This design was run with modified .lib files in place of the original ASAP7 PDK's. Gate delays, capacitances and power were changed (see the excerpt below), so these are not the results of the original ASAP7. The PDK's .lef, .gds and wire RC files are unchanged.

## src/rtl/prog_interval_timer_pkg.sv

```systemverilog
// -----------------------------------------------------------------------------
// prog_interval_timer_pkg
//   Shared definitions for the programmable interval timer: the FSM state
//   encoding and the one-shot / periodic mode encoding of the mode input.
// -----------------------------------------------------------------------------
package prog_interval_timer_pkg;

    typedef enum logic {
        ST_IDLE = 1'b0,
        ST_RUN  = 1'b1
    } state_e;

    localparam logic MODE_ONESHOT  = 1'b0;
    localparam logic MODE_PERIODIC = 1'b1;

endpackage : prog_interval_timer_pkg

```

## src/rtl/prog_interval_timer_tick_prescaler.sv

```systemverilog
// -----------------------------------------------------------------------------
// tick_prescaler
//   Divides the clock by exactly TICK_DIV. While en is high the internal
//   counter advances once per clock and wraps to 0 after TICK_DIV-1; tick is
//   high during the cycle in which the counter sits at TICK_DIV-1 with en high.
//   While en is low the counter holds.
//
// Ports
//   clk   in  system clock (posedge)
//   rst   in  synchronous active-low reset, clears the counter
//   clr   in  synchronous clear back to 0 (wins over en)
//   en    in  count enable
//   tick  out one-cycle base tick (combinational from the counter and en)
// -----------------------------------------------------------------------------
module tick_prescaler #(
    parameter int TICK_DIV = 5000000
) (
    input  logic clk,
    input  logic rst,
    input  logic clr,
    input  logic en,
    output logic tick
);

    localparam int PRE_W = $clog2(TICK_DIV);
    localparam logic [PRE_W-1:0] PRE_LAST = PRE_W'(TICK_DIV - 1);

    logic [PRE_W-1:0] pre_q;
    logic [PRE_W-1:0] pre_d;

    assign tick = en && (pre_q == PRE_LAST);

    // Explicit wrap at TICK_DIV-1 so the period does not depend on 2^PRE_W.
    always_comb begin
        pre_d = pre_q;
        if (clr) begin
            pre_d = '0;
        end else if (en) begin
            if (pre_q == PRE_LAST) begin
                pre_d = '0;
            end else begin
                pre_d = pre_q + PRE_W'(1);
            end
        end
    end

    always_ff @(posedge clk) begin
        if (!rst) begin
            pre_q <= '0;
        end else begin
            pre_q <= pre_d;
        end
    end

endmodule : tick_prescaler

```

## src/rtl/prog_interval_timer.sv

```systemverilog
// -----------------------------------------------------------------------------
// prog_interval_timer
//   Programmable interval timer. A prescaler produces a base tick every
//   TICK_DIV clocks; a loadable down-counter counts load_val ticks and then
//   pulses timeout. One-shot mode returns to idle after the pulse, periodic
//   mode reloads and keeps running with no gap cycle. enable pauses a running
//   interval, abort stops it silently, and start in RUN restarts it.
//
// Ports
//   clk        in  system clock (posedge)
//   rst        in  synchronous active-low reset
//   start      in  pulse: load load_val and begin timing (ignored if load_val==0)
//   abort      in  pulse: stop timing without a timeout
//   enable     in  level: 0 freezes prescaler and counter while running
//   mode       in  0 = one-shot, 1 = periodic; sampled at start
//   load_val   in  tick count N; sampled at start
//   timeout    out one-cycle pulse when N ticks have elapsed (registered)
//   busy       out high while running, including paused (registered)
//   remaining  out ticks left in the current interval, 0 when idle
// -----------------------------------------------------------------------------
module prog_interval_timer
    import prog_interval_timer_pkg::*;
#(
    parameter int TICK_DIV = 5000000,
    parameter int CNT_W    = 8
) (
    input  logic             clk,
    input  logic             rst,
    input  logic             start,
    input  logic             abort,
    input  logic             enable,
    input  logic             mode,
    input  logic [CNT_W-1:0] load_val,
    output logic             timeout,
    output logic             busy,
    output logic [CNT_W-1:0] remaining
);

    state_e           state_q,   state_d;
    logic [CNT_W-1:0] count_q,   count_d;
    logic [CNT_W-1:0] reload_q,  reload_d;
    logic             mode_q,    mode_d;
    logic             timeout_q, timeout_d;

    logic pre_clr;
    logic pre_en;
    logic tick;

    // The prescaler only runs in RUN; enable low pauses it in place.
    assign pre_en = (state_q == ST_RUN) && enable;

    tick_prescaler #(
        .TICK_DIV (TICK_DIV)
    ) u_prescaler (
        .clk  (clk),
        .rst  (rst),
        .clr  (pre_clr),
        .en   (pre_en),
        .tick (tick)
    );

    // Priority: abort > start > tick. abort only acts in RUN, so an abort in
    // IDLE lets a simultaneous start through.
    always_comb begin
        state_d   = state_q;
        count_d   = count_q;
        reload_d  = reload_q;
        mode_d    = mode_q;
        timeout_d = 1'b0;
        pre_clr   = 1'b0;

        if (abort && (state_q == ST_RUN)) begin
            state_d = ST_IDLE;
            count_d = '0;
            pre_clr = 1'b1;
        end else if (start && (load_val != '0)) begin
            state_d  = ST_RUN;
            count_d  = load_val;
            reload_d = load_val;
            mode_d   = mode;
            pre_clr  = 1'b1;
        end else if ((state_q == ST_RUN) && tick) begin
            // Compare at 1 before decrementing so the counter never wraps.
            if (count_q == CNT_W'(1)) begin
                timeout_d = 1'b1;
                if (mode_q == MODE_PERIODIC) begin
                    // Prescaler wraps on its own, so the next interval
                    // starts immediately.
                    count_d = reload_q;
                end else begin
                    state_d = ST_IDLE;
                    count_d = '0;
                    pre_clr = 1'b1;
                end
            end else begin
                count_d = count_q - CNT_W'(1);
            end
        end
    end

    always_ff @(posedge clk) begin
        if (!rst) begin
            state_q   <= ST_IDLE;
            count_q   <= '0;
            reload_q  <= '0;
            mode_q    <= MODE_ONESHOT;
            timeout_q <= 1'b0;
        end else begin
            state_q   <= state_d;
            count_q   <= count_d;
            reload_q  <= reload_d;
            mode_q    <= mode_d;
            timeout_q <= timeout_d;
        end
    end

    assign timeout   = timeout_q;
    assign busy      = (state_q == ST_RUN);
    assign remaining = count_q;

endmodule : prog_interval_timer
```

## config.mk

```make
export PLATFORM = asap7
export DESIGN_NAME = prog_interval_timer
export DESIGN_NICKNAME = d
export VERILOG_FILES = /design/src/rtl/prog_interval_timer_pkg.sv /design/src/rtl/prog_interval_timer_tick_prescaler.sv /design/src/rtl/prog_interval_timer.sv
export SDC_FILE = /design/constraint.sdc
export NUM_CORES = 1
export LEC_CHECK = 0
export BUFFER_PORTS_ARGS = -buffer_cell BUFx2_ASAP7_75t_R
export CELL_PAD_IN_SITES_DETAIL_PLACEMENT = 1
export CELL_PAD_IN_SITES_GLOBAL_PLACEMENT = 1
export CORE_MARGIN = 1
export CORE_UTILIZATION = 45
export CORNER = WC
export CTS_BUF_LIST = BUFx4_ASAP7_75t_R BUFx8_ASAP7_75t_R BUFx16f_ASAP7_75t_R
export CTS_CLUSTER_DIAMETER = 25
export DETAILED_ROUTE_END_ITERATION = 8
export PLACE_DENSITY = 0.84
export SLEW_MARGIN = 20
export SYNTH_ARGS = -nofsm -noshare
export SYNTH_HDL_FRONTEND = slang
export SYNTH_SLANG_ARGS = --single-unit
export TNS_END_PERCENT = 30
export WC_NLDM_LIB_FILES = /design/modified/asap7sc7p5t_AO_RVT_SS_nldm_211120.lib /design/modified/asap7sc7p5t_INVBUF_RVT_SS_nldm_220122.lib /design/modified/asap7sc7p5t_OA_RVT_SS_nldm_211120.lib /design/modified/asap7sc7p5t_SIMPLE_RVT_SS_nldm_211120.lib /design/modified/asap7sc7p5t_SEQ_RVT_SS_nldm_220123.lib
```

## constraint.sdc

```tcl
# times in ps, capacitances in fF
create_clock -name clk -period 390 [get_ports clk]
set_input_delay 39 -clock clk [delete_from_list [all_inputs] [get_ports clk]]
set_output_delay 39 -clock clk [all_outputs]
set_load 5 [all_outputs]
```

## asap7_excerpts/config.mk

```make
# From asap7/config.mk (excerpt)
# A value set with ?= is a default, which the design's own settings replace.
export DONT_USE_CELLS          = *x1p*_ASAP7* *xp*_ASAP7*
export DONT_USE_CELLS          += SDF* ICG*
export MIN_ROUTING_LAYER       ?= M2
export MIN_CLK_ROUTING_LAYER   ?= M4
export MAX_ROUTING_LAYER       ?= M7
```

## asap7_excerpts/tech.lef

```lef
# From asap7/lef/asap7_tech_1x_201209.lef (excerpt)
LAYER M1
  TYPE ROUTING ;
  DIRECTION VERTICAL ;
  PITCH 0.036 ;
  WIDTH 0.018 ;
END M1
LAYER M2
  TYPE ROUTING ;
  DIRECTION HORIZONTAL ;
  WIDTH 0.018 ;
  PITCH 0.045 0.036 ;
END M2
LAYER M3
  TYPE ROUTING ;
  DIRECTION VERTICAL ;
  PITCH 0.036 ;
  WIDTH 0.018 ;
END M3
LAYER M4
  TYPE ROUTING ;
  DIRECTION HORIZONTAL ;
  PITCH 0.048 ;
  WIDTH 0.024 ;
END M4
LAYER M5
  TYPE ROUTING ;
  DIRECTION VERTICAL ;
  PITCH 0.048 ;
  WIDTH 0.024 ;
END M5
LAYER M6
  TYPE ROUTING ;
  DIRECTION HORIZONTAL ;
  PITCH 0.064 ;
  WIDTH 0.032 ;
END M6
LAYER M7
  TYPE ROUTING ;
  DIRECTION VERTICAL ;
  PITCH 0.064 ;
  WIDTH 0.032 ;
  TYPE ROUTING ;
  DIRECTION VERTICAL ;
END M7
# From asap7/lef/asap7sc7p5t_28_R_1x_220121a.lef (excerpt)
SITE asap7sc7p5t
  CLASS CORE ;
  SIZE 0.054 BY 0.270 ;
END asap7sc7p5t
```

## asap7_excerpts/setRC.tcl

```tcl
# From asap7/setRC.tcl (excerpt)
# Resistance in kohm and capacitance in fF, per um of wire. Final timing uses extracted values instead.
set_layer_rc -layer M2 -resistance 4.62311E-02 -capacitance 1.84542E-01
set_layer_rc -layer M3 -resistance 3.63251E-02 -capacitance 1.53955E-01
set_layer_rc -layer M4 -resistance 2.03083E-02 -capacitance 1.89434E-01
set_layer_rc -layer M5 -resistance 1.93005E-02 -capacitance 1.71593E-01
set_layer_rc -layer M6 -resistance 1.18619E-02 -capacitance 1.76146E-01
set_layer_rc -layer M7 -resistance 1.25311E-02 -capacitance 1.47030E-01
set_wire_rc -signal -resistance 3.23151E-02 -capacitance 1.73323E-01
set_wire_rc -clock -resistance 5.13971E-02 -capacitance 1.44549E-01
```

## asap7_excerpts/modified/cells.lib

```liberty
/* Modified .lib (not the original ASAP7 values) */
/* An excerpt, not the whole library; the values are the modified ones that the flow read. It holds,
   for a selection of cell families, the type with the most instances after synthesis (run 1). It
   also covers part of the worst setup path after synthesis (run 1). Some of that path's arcs have
   their delay table, with only the index points near the path's slews and loads. Of an arc's
   conditions, only those that set its delay on the path are kept. The other tables are samples, cut
   to their first index points. All files have the units and conditions of the first. Everything
   else is left out. */
/* /design/modified/asap7sc7p5t_AO_RVT_SS_nldm_211120.lib (modified) */
library (asap7sc7p5t_AO_RVT_SS_nldm_211120) {
  delay_model : table_lookup;
  capacitive_load_unit (1,ff);
  leakage_power_unit : "1pW";
  time_unit : "1ps";
  voltage_unit : "1V";
  nom_voltage : 0.63;
  lu_table_template (delay_template_7x7_x1) {
    variable_1 : input_net_transition;
    variable_2 : total_output_net_capacitance;
  }
  cell (AO32x1_ASAP7_75t_R) {
    area : 0.11664;
    leakage_power () {
      value : 1875.11;
    }
    pin (Y) {
      direction : output;
      function : "(A1 * A2 * A3) + (B1 * B2)";
      timing () {
        related_pin : "A1";
        timing_sense : positive_unate;
        timing_type : combinational;
        cell_rise (delay_template_7x7_x1) {
          index_1 ("5, 10, 20");
          index_2 ("0.72, 1.44");
          values ( \
            "26.9122, 31.8034", \
            "28.0443, 32.9481", \
            "30.5898, 35.4837" \
          );
        }
      }
    }
    pin (A1) {
      direction : input;
      capacitance : 0.597732;
    }
    pin (A2) {
      direction : input;
      capacitance : 0.490053;
    }
    pin (A3) {
      direction : input;
      capacitance : 0.551877;
    }
    pin (B1) {
      direction : input;
      capacitance : 0.531702;
    }
    pin (B2) {
      direction : input;
      capacitance : 0.47756;
    }
  }
}
/* /design/modified/asap7sc7p5t_INVBUF_RVT_SS_nldm_220122.lib (modified) */
library (asap7sc7p5t_INVBUF_RVT_SS_nldm_211120) {
  lu_table_template (delay_template_7x7_x1) {
    variable_1 : input_net_transition;
    variable_2 : total_output_net_capacitance;
  }
  cell (BUFx2_ASAP7_75t_R) {
    area : 0.0729;
    leakage_power () {
      value : 1150.4;
    }
    pin (Y) {
      direction : output;
      function : "A";
    }
    pin (A) {
      direction : input;
      capacitance : 0.481175;
    }
  }
  cell (BUFx3_ASAP7_75t_R) {
    area : 0.08748;
    pin (Y) {
      direction : output;
      function : "A";
      timing () {
        related_pin : "A";
        timing_sense : positive_unate;
        timing_type : combinational;
        cell_fall (delay_template_7x7_x1) {
          index_1 ("5, 10, 20, 40");
          index_2 ("1.44, 2.88, 5.76");
          values ( \
            "19.1109, 21.7048, 26.0657", \
            "20.3526, 22.9602, 27.3033", \
            "23.1665, 25.7768, 30.1304", \
            "28.5202, 31.1105, 35.4806" \
          );
        }
      }
    }
    pin (A) {
      direction : input;
      capacitance : 0.558322;
    }
  }
  cell (INVx1_ASAP7_75t_R) {
    area : 0.04374;
    leakage_power () {
      value : 438.438;
    }
    pin (Y) {
      direction : output;
      function : "!A";
      timing () {
        related_pin : "A";
        timing_sense : negative_unate;
        timing_type : combinational;
        cell_rise (delay_template_7x7_x1) {
          index_1 ("5, 10, 20");
          index_2 ("0.72, 1.44, 2.88");
          values ( \
            "6.95522, 10.2363, 16.7151", \
            "8.19385, 11.4976, 17.9838", \
            "10.647, 14.0202, 20.5209" \
          );
        }
      }
    }
    pin (A) {
      direction : input;
      capacitance : 0.636643;
    }
  }
}
/* /design/modified/asap7sc7p5t_OA_RVT_SS_nldm_211120.lib (modified) */
library (asap7sc7p5t_OA_RVT_SS_nldm_211120) {
  lu_table_template (delay_template_7x7_x1) {
    variable_1 : input_net_transition;
    variable_2 : total_output_net_capacitance;
  }
  cell (OA211x2_ASAP7_75t_R) {
    area : 0.11664;
    leakage_power () {
      value : 1638.65;
    }
    pin (Y) {
      direction : output;
      function : "(A1 * B * C) + (A2 * B * C)";
      timing () {
        related_pin : "A1";
        timing_sense : positive_unate;
        timing_type : combinational;
        cell_rise (delay_template_7x7_x1) {
          index_1 ("5, 10");
          index_2 ("1.44, 2.88, 5.76");
          values ( \
            "25.7271, 30.1637, 37.5903", \
            "26.6706, 31.0963, 38.5319" \
          );
        }
      }
    }
    pin (A1) {
      direction : input;
      capacitance : 0.615424;
    }
    pin (A2) {
      direction : input;
      capacitance : 0.654708;
    }
    pin (B) {
      direction : input;
      capacitance : 0.496321;
    }
    pin (C) {
      direction : input;
      capacitance : 0.510212;
    }
  }
}
/* /design/modified/asap7sc7p5t_SIMPLE_RVT_SS_nldm_211120.lib (modified) */
library (asap7sc7p5t_SIMPLE_RVT_SS_nldm_211120) {
  lu_table_template (delay_template_7x7_x1) {
    variable_1 : input_net_transition;
    variable_2 : total_output_net_capacitance;
  }
  power_lut_template (power_template_7x7_x1) {
    variable_1 : input_transition_time;
    variable_2 : total_output_net_capacitance;
  }
  cell (AND2x2_ASAP7_75t_R) {
    area : 0.08748;
    pin (Y) {
      direction : output;
      function : "(A * B)";
      timing () {
        related_pin : "B";
        timing_sense : positive_unate;
        timing_type : combinational;
        cell_rise (delay_template_7x7_x1) {
          index_1 ("10, 20");
          index_2 ("1.44, 2.88, 5.76");
          values ( \
            "26.678, 31.7919, 40.774", \
            "29.5762, 34.676, 43.6896" \
          );
        }
      }
    }
    pin (A) {
      direction : input;
      capacitance : 0.53252;
    }
    pin (B) {
      direction : input;
      capacitance : 0.583562;
    }
  }
  cell (AND3x1_ASAP7_75t_R) {
    area : 0.08748;
    leakage_power () {
      value : 1010.23;
    }
    pin (Y) {
      direction : output;
      function : "(A * B * C)";
      internal_power () {
        related_pin : "C";
        rise_power (power_template_7x7_x1) {
          index_1 ("5, 10");
          index_2 ("0.72, 1.44");
          values ( \
            "0.0597705, 0.0619917", \
            "0.0583441, 0.0605159" \
          );
        }
      }
    }
    pin (A) {
      direction : input;
      capacitance : 0.652915;
    }
    pin (B) {
      direction : input;
      capacitance : 0.608248;
    }
    pin (C) {
      direction : input;
      capacitance : 0.607308;
    }
  }
  cell (NAND2x1_ASAP7_75t_R) {
    area : 0.08748;
    leakage_power () {
      value : 1223.88;
    }
    pin (Y) {
      direction : output;
      function : "(!A) + (!B)";
      timing () {
        related_pin : "A";
        timing_sense : negative_unate;
        timing_type : combinational;
        cell_rise (delay_template_7x7_x1) {
          index_1 ("5, 10");
          index_2 ("0.72, 1.44");
          values ( \
            "12.077, 15.9064", \
            "13.4035, 17.2658" \
          );
        }
      }
    }
    pin (A) {
      direction : input;
      capacitance : 0.998891;
    }
    pin (B) {
      direction : input;
      capacitance : 0.9984;
    }
  }
  cell (NOR3x1_ASAP7_75t_R) {
    area : 0.16038;
    leakage_power () {
      value : 2069.61;
    }
    pin (Y) {
      direction : output;
      function : "(!A * !B * !C)";
      timing () {
        related_pin : "A";
        timing_sense : negative_unate;
        timing_type : combinational;
        cell_rise (delay_template_7x7_x1) {
          index_1 ("5, 10");
          index_2 ("0.72, 1.44, 2.88");
          values ( \
            "9.72741, 13.0981, 19.6526", \
            "10.4734, 13.8806, 20.4706" \
          );
        }
      }
    }
    pin (A) {
      direction : input;
      capacitance : 1.73131;
    }
    pin (B) {
      direction : input;
      capacitance : 1.67825;
    }
    pin (C) {
      direction : input;
      capacitance : 1.61508;
    }
  }
  cell (OR3x1_ASAP7_75t_R) {
    area : 0.08748;
    pin (Y) {
      direction : output;
      function : "(A) + (B) + (C)";
      timing () {
        related_pin : "B";
        timing_sense : positive_unate;
        timing_type : combinational;
        cell_fall (delay_template_7x7_x1) {
          index_1 ("20, 40");
          index_2 ("0.72, 1.44");
          values ( \
            "41.5137, 46.5369", \
            "45.4743, 50.5108" \
          );
        }
      }
    }
    pin (A) {
      direction : input;
      capacitance : 0.549179;
    }
    pin (B) {
      direction : input;
      capacitance : 0.510903;
    }
    pin (C) {
      direction : input;
      capacitance : 0.511424;
    }
  }
  cell (OR4x1_ASAP7_75t_R) {
    area : 0.10206;
    leakage_power () {
      value : 1146.57;
    }
    pin (Y) {
      direction : output;
      function : "(A) + (B) + (C) + (D)";
      timing () {
        related_pin : "A";
        timing_sense : positive_unate;
        timing_type : combinational;
        cell_fall (delay_template_7x7_x1) {
          index_1 ("20, 40, 80, 160");
          index_2 ("1.44, 2.88");
          values ( \
            "53.3931, 62.5898", \
            "57.8149, 66.9936", \
            "67.0772, 76.4024", \
            "80.0435, 89.6666" \
          );
        }
      }
      internal_power () {
        related_pin : "D";
        rise_power (power_template_7x7_x1) {
          index_1 ("5, 10");
          index_2 ("0.72, 1.44");
          values ( \
            "0.0862246, 0.089219", \
            "0.084289, 0.0872153" \
          );
        }
      }
    }
    pin (A) {
      direction : input;
      capacitance : 0.553988;
    }
    pin (B) {
      direction : input;
      capacitance : 0.50988;
    }
    pin (C) {
      direction : input;
      capacitance : 0.505853;
    }
    pin (D) {
      direction : input;
      capacitance : 0.524946;
    }
  }
  cell (OR5x1_ASAP7_75t_R) {
    area : 0.11664;
    pin (Y) {
      direction : output;
      function : "(A) + (B) + (C) + (D) + (E)";
      timing () {
        related_pin : "D";
        timing_sense : positive_unate;
        timing_type : combinational;
        cell_fall (delay_template_7x7_x1) {
          index_1 ("10, 20");
          index_2 ("0.72, 1.44, 2.88");
          values ( \
            "64.3101, 70.759, 80.9317", \
            "66.0855, 72.533, 82.7154" \
          );
        }
      }
    }
    pin (A) {
      direction : input;
      capacitance : 0.483058;
    }
    pin (B) {
      direction : input;
      capacitance : 0.434739;
    }
    pin (C) {
      direction : input;
      capacitance : 0.433194;
    }
    pin (D) {
      direction : input;
      capacitance : 0.434474;
    }
    pin (E) {
      direction : input;
      capacitance : 0.47167;
    }
  }
  cell (XOR2x2_ASAP7_75t_R) {
    area : 0.16038;
    leakage_power () {
      value : 3686.51;
    }
    pin (Y) {
      direction : output;
      function : "(A * !B) + (!A * B)";
      timing () {
        related_pin : "B";
        timing_sense : negative_unate;
        timing_type : combinational;
        when : "A";
        cell_rise (delay_template_7x7_x1) {
          index_1 ("5, 10, 20, 40");
          index_2 ("1.44, 2.88");
          values ( \
            "36.5178, 41.057", \
            "37.819, 42.3623", \
            "40.5017, 45.0488", \
            "45.5493, 50.0839" \
          );
        }
      }
    }
    pin (A) {
      direction : input;
      capacitance : 0.838782;
    }
    pin (B) {
      direction : input;
      capacitance : 0.892144;
    }
  }
}
/* /design/modified/asap7sc7p5t_SEQ_RVT_SS_nldm_220123.lib (modified) */
library (asap7sc7p5t_SEQ_RVT_SS_nldm_220123) {
  lu_table_template (delay_template_7x7) {
    variable_1 : input_net_transition;
    variable_2 : total_output_net_capacitance;
  }
  power_lut_template (passive_power_template_7x1) {
    variable_1 : input_transition_time;
  }
  cell (DFFHQNx1_ASAP7_75t_R) {
    area : 0.2916;
    leakage_power () {
      value : 2487.11;
    }
    pin (QN) {
      direction : output;
      function : "IQN";
      timing () {
        related_pin : "CLK";
        timing_sense : non_unate;
        timing_type : rising_edge;
        cell_fall (delay_template_7x7) {
          index_1 ("5, 10");
          index_2 ("2.88, 5.76");
          values ( \
            "65.0372, 78.7457", \
            "66.3488, 80.0611" \
          );
        }
      }
    }
    pin (CLK) {
      direction : input;
      capacitance : 0.558298;
      internal_power () {
        when : "(!D * !QN)";
        fall_power (passive_power_template_7x1) {
          index_1 ("5, 10");
          values ( \
            "0.38812, 0.386311" \
          );
        }
      }
    }
    pin (D) {
      direction : input;
      capacitance : 0.655908;
    }
    ff (IQN,IQNN) {
      clocked_on : "CLK";
      next_state : "!D";
    }
  }
}
```

The following results are with the modified .lib, not the original.
=== Use of the excerpt's cells after synthesis (run 1) ===
{| class="wikitable"
|+ Instances and area
! library cell !! count !! area of all instances (um^2)
|-
| DFFHQNx1 || 42 || 12.247
|-
| INVx1 || 29 || 1.268
|-
| AND3x1 || 19 || 1.662
|-
| AND2x2 || 17 || 1.487
|-
| OR4x1 || 16 || 1.633
|-
| NAND2x1 || 16 || 1.400
|-
| OR3x1 || 15 || 1.312
|-
| XOR2x2 || 9 || 1.443
|-
| OA211x2 || 9 || 1.050
|-
| OR5x1 || 9 || 1.050
|-
| BUFx2 || 9 || 0.656
|-
| AO32x1 || 7 || 0.816
|-
| BUFx3 || 4 || 0.350
|-
| NOR3x1 || 1 || 0.160
|-
| other types (16) || 52 || 6.051
|-
| all cells || 254 || 32.586
|}

=== Slew, load and delay along the worst setup path after synthesis (run 1) ===
No wires, ideal clock.

* Path type: register to register
* Clock arrival at the launching flip-flop: 0.0 ps

{| class="wikitable"
|+ Arc by arc
! library cell !! arc !! edges !! slew at the input (ps) !! fanout !! load (fF) !! arc delay (ps)
|-
| DFFHQNx1 || CLK -> QN || rise -> fall || 0.0 || 6 || 4.36 || 70.7
|-
| OR4x1 || A -> Y || fall -> fall || 49.4 || 3 || 1.51 || 60.4
|-
| OR3x1 || B -> Y || fall -> fall || 28.2 || 1 || 0.56 || 42.0
|-
| BUFx3 || A -> Y || fall -> fall || 15.9 || 10 || 5.49 || 28.6
|-
| OR5x1 || D -> Y || fall -> fall || 19.7 || 1 || 0.56 || 64.6
|-
| BUFx3 || A -> Y || fall -> fall || 22.1 || 5 || 5.13 || 29.8
|-
| XOR2x2 || B -> Y || fall -> rise || 18.9 || 1 || 0.58 || 37.5
|-
| AND2x2 || B -> Y || rise -> rise || 10.8 || 1 || 0.66 || 24.1
|}

* Data arrival time: 357.7 ps
* Required time: 369.9 ps
* Setup slack: 12.2 ps

The following results are with the modified .lib, not the original.
==> impl_metrics.json, run 1 <==
{
  "floorplan.core_area_sq_um": 70.96,
  "syn-instance-count": 254,
  "synth.area.top_cells": "DFFHQNx1 (38%), AND3x1 (5.1%), OR4x1 (5.0%), AND2x2 (4.6%), XOR2x2 (4.4%)",
  "power.share.switching_pct": 32.64,
  "clock_tree.htree_level_count": 2,
  "cts_made_buffers": 5,
  "drt_pass1_iterations": 4,
  "wl_um": 672,
  "power_leakage_nw": 379.2,
  "grt_pass1_wl_um": 1112,
  "initial_core_util_pct": 45.92,
  "clk_root_buffer_cell": "BUFx4",
  "synth_compound_gate_area_share_pct": 15.66,
  "portion_of_the_post_synthesis_area_used_by_sequential_elements_pct": 37.58,
  "timing_worst_setup_path_type": "reg -> reg",
  "clkPwrFrac_pct": 33.7,
  "tns_ps": 0,
  "port_buffers": 23,
  "internal_power_mw": 0.1299,
  "synth-async-reset-ratio_pct": 0,
  "irDropWorstVdd_mv": 1.618,
  "synth_simple_gate_area_share_pct": 32.44,
  "yosysTopAreaCell": "DFFHQNx1",
  "die-height_um": 10.51,
  "area_share_of_fa_ha_maj_cells_after_synthesis_pct": 0,
  "post-synth-top-area-fraction_pct": 37.58,
  "hold_path.class": "in -> reg",
  "dieArea_sq_um": 110.4,
  "tritoncts": "done",
  "synthesis.area_sq_um": 32.59,
  "clkSlewWorstSetupHoldPaths_ps": 33,
  "routedWlPerCell_um": 1.904,
  "route.vias.total": 2402,
  "gp_congestion": 0.5646,
  "clock_skew_ps": 5.609,
  "finalHoldViolCount": 0,
  "timing.max_cap.violations": 0,
  "route.detailed.vias_per_inst": 6.805,
  "avgSynthCellArea_sq_um": 0.1283,
  "post-synth-top-count-cell": "DFFHQNx1",
  "ff_to_ff_start": "u_prescaler.pre_q[9]",
  "postRouteAntennaNets": 0,
  "post_route_cells_drive_above_1_share_pct": 38.49,
  "critPathLaunchType": "flip-flop",
  "max-slew-margin-rel_pct": 63.46,
  "grt_util_all_layers_pct": 7.739,
  "timing.critical_path.arrival_ps": 442,
  "p_total_mw": 0.1934,
  "grt_setup_unrepaired": "false",
  "routed-wl-m4_um": 38,
  "finalSetupViolCount": 0,
  "required_ps": 453,
  "synth-seq-cells": 42,
  "combinational_family_with_the_most_area_after_synthesis": "simple AND/OR/NAND/NOR gates",
  "syn_to_final_growth_pct": 14.99,
  "period_minus_slack_ps": 378.8,
  "power.sequential.fraction_pct": 48.0,
  "grt_max_degree": 17,
  "final_nets": 304,
  "crit_start": "u_prescaler.pre_q[9]",
  "place_ws_ps": 11.72,
  "insertedDiodeCount": 0,
  "tritoncts_num_sinks": 42,
  "nFillCells": 493,
  "switching_power_summed_over_all_nets_mw": 0.06313,
  "worst_slack_ps": 11.25,
  "routed.top_layer": "M5",
  "p_per_area_mw_per_mm2": 5161,
  "timing.final.max_slew_violations": 0,
  "fin_crit_sh_pct": 97.12,
  "detail_route.wirelength.m2_um": 277,
  "end_kind": "flip-flop",
  "dpl.hpwl_um": 526.8,
  "ys.flop_type": "DFFHQNx1",
  "die_w_um": 10.51,
  "post_synth_xor_area_fraction_pct": 6.890,
  "fmaxAchievable_ghz": 2.640,
  "cts_hold_buf": 0,
  "drt_iter0_drc": 62,
  "worst_path_fanout_max": 5,
  "launch_point_of_the_worst_hold_path": "load_val[6]",
  "drc_errors": 0,
  "m3WireLength_um": 335,
  "status": "complete, no violations",
  "synth_cell_type_count": 30,
  "fp-row-count": 31,
  "globalRoute.totalOverflow": 0,
  "syn_nets": 268,
  "power.combinational.fraction_pct": 18.3,
  "grt_pass1_vias": 2450,
  "source_to_sink_clock_delay_at_the_later_pin_of_the_worst_skew_pair_ps": 64,
  "cts-root-to-sink-buffers": 2,
  "max_slew.worst_pin.slew_ps": 116.9,
  "synth_common_cells": "DFFHQNx1 (42), INVx1 (29), AND3x1 (19)",
  "ys_warn_count": 1,
  "floorplan.io_pins": 24
}
## stage by stage
stage / std cells / cell area, sq um / hold WS [ps] / util (%)
floorplan: 254 / 32.59 / 54.16 / -
global placement: 343 / 36.49 / 78.36 / 51.43
detailed placement: 343 / 36.49 / 79.08 / 51.43
CTS: 351 / 37.30 / 8.306 / 52.56
global route: 353 / 37.47 / 7.394 / 52.80
finish: 353 / 37.47 / 9.309 / 52.80
## final timing paths
| path | end | slack (ps) | cells after the start |
|---|---|---|---|
| min | remaining[6] | 9 | 2 |
| max | remaining[6] | 11 | 5 |
| min reg2reg | reload_q[0] | 79 | 2 |
| max reg2reg | remaining[6] | 11 | 5 |
## what timing repair did
action / in CTS / in global routing
setup buffers: 0 / 2
resized for setup: 0 / 0
setup endpoints to repair: 0 / 2
## worst max-delay path, cell delays in order (launching register included)
cell and delay (ps):
DFFHQNx1 65, OR4x1 67, OR5x1 70, OR4x1 80, OR4x1 57, AO32x1 39
## layer usage
layer	GRT usage, %	up-vias
M5	2.486	0
M4	1.653	18
M1	-	965
M2	17.00	1313
M6	0	0
M3	16.25	106
M7	0	-
## registers in the layout, summed over array words and instances, names as in the netlist
signal	count
u_prescaler.pre_q	23
mode_q	1
remaining	8
reload_q	8
busy	1
timeout	1
## cell usage in the layout (no fill, tap or decap), drive strengths merged, types with 13 or more instances in the layout
cell     n
BUF     49
DFFHQN  42
INV     31
AND3    19
AND2    17
OR4     16
NAND2   16
OR3     15
OR2     13
## cell type report
class                   count  area [sq um]  share of cell area [%]
clock buffers               6        0.6124                   1.634
well taps                  62         1.808                   4.825
clock inverters             2        0.1895                  0.5058
multi-input cells         169         17.92                   47.82
flip-flops and latches     42         12.25                   32.68
inverters                  29         1.268                   3.385
repair buffers             43         3.426                   9.144
## kinds of logic after synthesis
logic type,Yosys count
xor gates and xnor gates,14
buffers and inverters,43
and+or+nand+nor,112
DFF,42
AOI/OAI and AO/OA,43
## power by group through the flow
stage	sequential [mW]	clock (mW)	combinational, mW
floorplan	0.0950	0	0.0294
global placement	0.0960	0	0.0349
detailed placement	0.0961	0	0.0352
CTS	0.0928	0.0657	0.0354
global route	0.0930	0.0683	0.0370
finish	0.0928	0.0651	0.0355
Note: power is estimated with default switching activity, not from simulation.
==> run 2, diff against run 1 <==
- CORE_ASPECT_RATIO: unset -> 1.4
The following results are with the modified .lib, not the original.
==> run 2 against run 1 <==
  * Cell count rose by 2.5%
  * Critical path type unchanged
  * Maximum frequency up 2.5%
  * Sequential cell count unchanged
  * Sequential power about the same
  * Design area is 0.54% higher
  * Non-clock buffer count fell by 1
  * Highest routed layer unchanged
  * Largest cell class unchanged
  * Sequential share of layout area fell by 0.18 points
  * Combinational power barely moved
  * Die area up 0.42%
==> impl_metrics.json, run 2 (same netlist as run 1, synthesis figures left out) <==
{
  "crit-reg2reg-capture": "remaining[6]",
  "m3WireLength_um": 391,
  "final_nets": 303,
  "most-common-layout-cells": "DFFHQNx1 (42), INVx1 (29), BUFx2 (23)",
  "syn_to_final_growth_pct": 15.62,
  "timing.critical_path.arrival_ps": 432,
  "globalRoute.totalOverflow": 0,
  "timing.max_cap.violations": 0,
  "die-height_um": 12.07,
  "routed-wl-m4_um": 35,
  "power.sequential.fraction_pct": 47.7,
  "max_slew.worst_pin.slew_ps": 108.1,
  "post_route_cells_drive_above_1_share_pct": 38.28,
  "route.detailed.vias_per_inst": 6.539,
  "fin_crit_sh_pct": 94.74,
  "grt_util_all_layers_pct": 7.722,
  "required_ps": 452,
  "min_delay_worst_endpoint": "remaining[6]",
  "grt_pass1_vias": 2328,
  "critPathLaunchType": "flip-flop",
  "clkPwrFrac_pct": 34.0,
  "fmaxAchievable_ghz": 2.707,
  "gp_congestion": 0.5470,
  "routedWlPerCell_um": 1.856,
  "tritoncts_num_sinks": 42,
  "ff_to_ff_start": "u_prescaler.pre_q[8]",
  "most_frequent_standard_cell_in_the_layout_excluding_fill_and_tap_cells": "DFFHQNx1",
  "max-slew-margin-rel_pct": 66.21,
  "nFillCells": 495,
  "clock_tree.htree_level_count": 2,
  "post-cts-setup-buffer-count": 0,
  "power.share.switching_pct": 34.04,
  "initial_core_util_pct": 47.03,
  "tritoncts": "done",
  "wl_um": 672,
  "cts_hold_buf": 0,
  "grt_setup_unrepaired": "false",
  "cts_made_buffers": 5,
  "die_w_um": 9.191,
  "rr_worst_depth": 5,
  "status": "complete, no violations",
  "period_minus_slack_ps": 369.5,
  "clk_root_buffer_cell": "BUFx4",
  "insertedDiodeCount": 0,
  "source_to_sink_clock_delay_at_the_later_pin_of_the_worst_skew_pair_ps": 65,
  "power.combinational.fraction_pct": 18.3,
  "ff2ff_setup_slack_ps": 21,
  "irDropWorstVdd_mv": 1.426,
  "grt_max_degree": 17,
  "dieArea_sq_um": 110.9,
  "cts_resized": 0,
  "routed.top_layer": "M5",
  "switching_power_summed_over_all_nets_mw": 0.06616,
  "postRouteAntennaNets": 0,
  "port_buffers": 23,
  "finalHoldViolCount": 0,
  "dpl.hpwl_um": 538.5,
  "detail_route.wirelength.m2_um": 226,
  "finalSetupViolCount": 0,
  "p_per_area_mw_per_mm2": 5159,
  "hold_path.class": "in -> reg",
  "drt_iter0_drc": 25,
  "power_leakage_nw": 377.3,
  "timing_worst_setup_path_type": "reg -> reg",
  "floorplan.core_area_sq_um": 69.28,
  "grt_pass1_wl_um": 1096,
  "clock_skew_ps": 5.183,
  "p_total_mw": 0.1944,
  "internal_power_mw": 0.1278,
  "tns_ps": 0,
  "route.vias.total": 2367,
  "clkSlewWorstSetupHoldPaths_ps": 36,
  "end_kind": "flip-flop",
  "max_flop_register": "u_prescaler.pre_q",
  "drc_errors": 0,
  "floorplan.io_pins": 24,
  "largest_reg_flops": 23,
  "worst_path_fanout_max": 5,
  "fp-row-count": 36,
  "launch_point_of_the_worst_hold_path": "load_val[6]",
  "hold_path_depth": 2,
  "cts-root-to-sink-buffers": 2,
  "drt_pass1_iterations": 3,
  "timing.final.max_slew_violations": 0
}
## run 2: how the worst max path moves through the flow
stage / slack [ps] / cells after the start / end / startpoint
2_1_floorplan: 12 / 7 / u_prescaler.pre_q[20] / u_prescaler.pre_q[4]
4_1_cts: 19 / 5 / remaining[6] / u_prescaler.pre_q[8]
3_5_place_dp: 23 / 5 / remaining[6] / u_prescaler.pre_q[8]
5_1_grt: 11 / 5 / remaining[6] / u_prescaler.pre_q[8]
6_report: 21 / 5 / remaining[6] / u_prescaler.pre_q[8]
3_3_place_gp: 25 / 6 / remaining[2] / u_prescaler.pre_q[9]
## run 2: stage by stage
stage                     cells  utilization [%]  setup WS (ps)  hold WS [ps]  area, sq um
final                       362            54.38          20.53         8.105        37.67
after CTS                   362            54.38          18.55         7.244        37.67
after global placement      354            53.22          24.88         79.14        36.87
after floorplan             254                -          12.18         54.16        32.59
after global routing        362            54.38          10.90         4.902        37.67
after detailed placement    354            53.22          23.33         79.15        36.87
## run 2: critical path, stage by stage (launching register included)
cell	delay, ps
DFFHQNx1	63
OR4x1	63
OR5x1	67
OR4x1	78
OR4x1	58
AO32x1	38
## run 2: area by class of cell
cell class | count | area, sq um | share of cell area, %
clock buffer | 5 | 0.5103 | 1.354
clock inverter | 3 | 0.2916 | 0.7740
inverter | 29 | 1.268 | 3.367
multi-input combinational | 169 | 17.92 | 47.56
sequential | 42 | 12.25 | 32.51
tap | 72 | 2.100 | 5.573
timing repair buffer | 42 | 3.339 | 8.862
## run 2: metal layers
layer / global-route usage, % / up-vias
M7: 0 / -
M6: 0 / 0
M5: 2.440 / 0
M4: 2.147 / 17
M3: 18.87 / 94
M2: 13.49 / 1293
M1: - / 963
## run 2: power groups by stage
| stage | combinational [mW] | clock (mW) | sequential [mW] |
|---|---|---|---|
| 3_3_place_gp | 0.0352 | 0 | 0.0960 |
| 5_1_grt | 0.0372 | 0.0698 | 0.0928 |
| 2_1_floorplan | 0.0294 | 0 | 0.0950 |
| 4_1_cts | 0.0357 | 0.0665 | 0.0927 |
| 3_5_place_dp | 0.0356 | 0 | 0.0961 |
| 6_report | 0.0355 | 0.0661 | 0.0927 |
==> run 3, diff against run 2 <==
- CORE_UTILIZATION: 45 -> 36
- PLACE_DENSITY: 0.84 -> 0.72
- SYNTH_HIERARCHICAL: unset -> 1
- SYNTH_MINIMUM_KEEP_SIZE: unset -> 0
The following results are with the modified .lib, not the original.
==> run 3 against run 2 <==
  * The run now ends with negative setup slack unresolved
  * Cell count up 15%
  * Wire length up 17%
  * Worst setup slack got worse by 56 ps
  * Non-clock buffer count increased by 32
  * Worst hold slack worse by 0.17 ps
  * Die area grew 21%
  * Sequential cell count stayed put
  * Sequential share of layout area decreased by 3.3 points
  * Critical path type unchanged
  * Critical endpoint is now u_prescaler/pre_q[0]
  * Highest routed layer unchanged
==> impl_metrics.json, run 3 <==
{
  "status": "complete, but fails checks",
  "violations_in_the_final_reports": "negative setup slack",
  "synth_simple_gate_area_share_pct": 29.51,
  "avgSynthCellArea_sq_um": 0.1239,
  "drt_iter0_drc": 40,
  "timing.hold.ws_ps": 7.935,
  "clock_skew_ps": 4.059,
  "floorplan.core_area_sq_um": 89.07,
  "cts-root-to-sink-buffers": 2,
  "irDropWorstVdd_mv": 1.853,
  "globalRoute.totalOverflow": 0,
  "max-slew-margin-rel_pct": 67.48,
  "combinational_family_with_the_most_area_after_synthesis": "simple AND/OR/NAND/NOR gates",
  "synth_common_cells": "DFFHQNx1 (42), INVx1 (32), AO21x1 (22)",
  "grt_pass1_wl_um": 1263,
  "fp-row-count": 41,
  "clock_tree.htree_level_count": 2,
  "end_kind": "flip-flop",
  "postRouteAntennaNets": 0,
  "timing.critical_path.arrival_ps": 490,
  "largest_reg_flops": 23,
  "drc_errors": 0,
  "regArea_sq_um": 12.25,
  "power_leakage_nw": 445.5,
  "post_synth_xor_area_fraction_pct": 2.920,
  "ys.flop_type": "DFFHQNx1",
  "fin_crit_sh_pct": 109.2,
  "grt_max_degree": 20,
  "insertedDiodeCount": 0,
  "synth.area.top_cells": "DFFHQNx1 (37%), AO21x1 (5.8%), OA211x2 (5.0%), OR3x1 (4.8%), AND2x2 (4.2%)",
  "hold_path.class": "in -> reg",
  "clkSlewWorstSetupHoldPaths_ps": 32,
  "synthesis.area_sq_um": 32.95,
  "max_flop_register": "u_prescaler/pre_q",
  "routedWlPerCell_um": 1.890,
  "initial_core_util_pct": 36.99,
  "wl_um": 788,
  "die-height_um": 13.32,
  "max_slew.worst_pin.slew_ps": 104.1,
  "portion_of_the_post_synthesis_area_used_by_sequential_elements_pct": 37.17,
  "p_per_area_mw_per_mm2": 4700,
  "tritoncts_num_sinks": 42,
  "gp_congestion": 0.5447,
  "timing.final.max_slew_violations": 0,
  "grt_setup_unrepaired": "true",
  "worst_slack_ps": -35.77,
  "synth-seq-cells": 42,
  "final_nets": 348,
  "area_share_of_fa_ha_maj_cells_after_synthesis_pct": 0,
  "syn_to_final_growth_pct": 27.12,
  "finalSetupViolCount": 30,
  "dieArea_sq_um": 134.3,
  "synth_compound_gate_area_share_pct": 22.96,
  "most_frequent_standard_cell_in_the_layout_excluding_fill_and_tap_cells": "BUFx3",
  "timing_worst_setup_path_type": "reg -> reg",
  "cts_made_buffers": 5,
  "grt_util_all_layers_pct": 7.453,
  "port_buffers": 23,
  "drt_pass1_iterations": 4,
  "grt_pass1_vias": 2706,
  "route.vias.total": 2679,
  "worst_path_fanout_max": 10,
  "floorplan.io_pins": 24,
  "post-synth-top-count-cell": "DFFHQNx1",
  "yosysTopAreaCell": "DFFHQNx1",
  "syn-instance-count": 266,
  "clk_root_buffer_cell": "BUFx4",
  "required_ps": 454,
  "post_route_cells_drive_above_1_share_pct": 42.99,
  "period_minus_slack_ps": 425.8,
  "tritoncts": "done",
  "multi_input_comb_area_sq_um": 18.62,
  "synth_cell_type_count": 28,
  "dpl.hpwl_um": 609.3,
  "post-synth-top-area-fraction_pct": 37.17,
  "route.detailed.vias_per_inst": 6.424,
  "fmaxAchievable_ghz": 2.349,
  "ys_warn_count": 33,
  "place_ws_ps": -45.60,
  "most-common-layout-cells": "BUFx3 (47), DFFHQNx1 (42), INVx1 (30)",
  "synth-async-reset-ratio_pct": 0,
  "die_w_um": 10.09,
  "source_to_sink_clock_delay_at_the_later_pin_of_the_worst_skew_pair_ps": 64,
  "nFillCells": 621,
  "timing.max_cap.violations": 0,
  "syn_nets": 280,
  "critPathLaunchType": "flip-flop",
  "finalHoldViolCount": 0
}
-- run 3: cell count changes after synthesis, moves of 4 or more --
cell | before | now
AO21x1 | 2 | 22
OR2x2 | 13 | 7
XOR2x2 | 9 | 3
OA211x2 | 9 | 14
AND3x2 | 0 | 4
AO221x1 | 1 | 5
OR5x1 | 9 | 5
-- run 3: worst paths after layout --
check	startpoint	endpoint	slack, ps	depth (start not counted)
worst max-delay path	busy	u_prescaler/pre_q[0]	-36	14
worst min-delay path	mode	mode_q	8	2
worst max register to register	busy	u_prescaler/pre_q[0]	-36	14
worst min register to register	u_prescaler/pre_q[1]	u_prescaler/pre_q[1]	83	2
-- run 3: logic make-up after synthesis --
| group | Yosys count |
|---|---|
| buffers and inverters | 45 |
| xor gates and xnor gates | 6 |
| and+or+nand+nor | 103 |
| DFF | 42 |
| AOI/OAI and AO/OA | 70 |
-- run 3: power breakdown --
group	internal [mW]	switching, mW	total [mW]
clock	0.0273	0.0381	0.0655
sequential	0.0895	0.00222	0.0918
combinational	0.0179	0.0213	0.0396
-- run 3: final cells by class --
cell class	instances	share of cell area (%)
Multi-Input combinational cell	179	44.45
Sequential cell	42	29.24
Timing Repair Buffer	74	15.21
Tap cell	82	5.708
Inverter	32	3.481
Clock buffer	7	1.706
Clock inverter	1	0.2088
-- run 3: worst max-delay path: stages (launching register included) --
cell and delay, ps:
DFFHQNx1 69, INVx3 12, AND2x4 26, INVx3 7, OR5x1 64, NOR2x1 18
AND4x2 51, AND2x4 28, AND3x4 32, OR3x1 20, INVx1 9, AND2x4 26
BUFx6f 24, OA21x2 19, OA21x2 17
-- run 3: through the flow --
step,utilization [%],setup TNS [ps],total power [mW],cell area (sq um),instances
6_report,47.03,-718.0,0.1969,41.89,417
5_1_grt,47.03,-1054,0.2029,41.89,417
4_1_cts,46.83,-711.7,0.1978,41.71,415
3_5_place_dp,45.47,-1035,0.1341,40.50,403
3_3_place_gp,45.47,-861.4,0.1338,40.50,403
2_1_floorplan,-,-3370,0.1231,33.39,266
-- run 3: layer usage --
metal	routed length [um]	vias up	global-route usage (%)
M7	0	-	0
M6	0	0	0
M5	20	0	2.306
M4	35	20	1.940
M3	447	88	17.70
M2	285	1476	13.77
M1	-	1095	-
-- run 3: repair_timing --
action,in CTS,in global routing
hold buffers,0,0
resized for setup,1,0
hold endpoints to repair,0,0
pin swaps,8,5
setup buffers,4,2
setup endpoints to repair,30,31
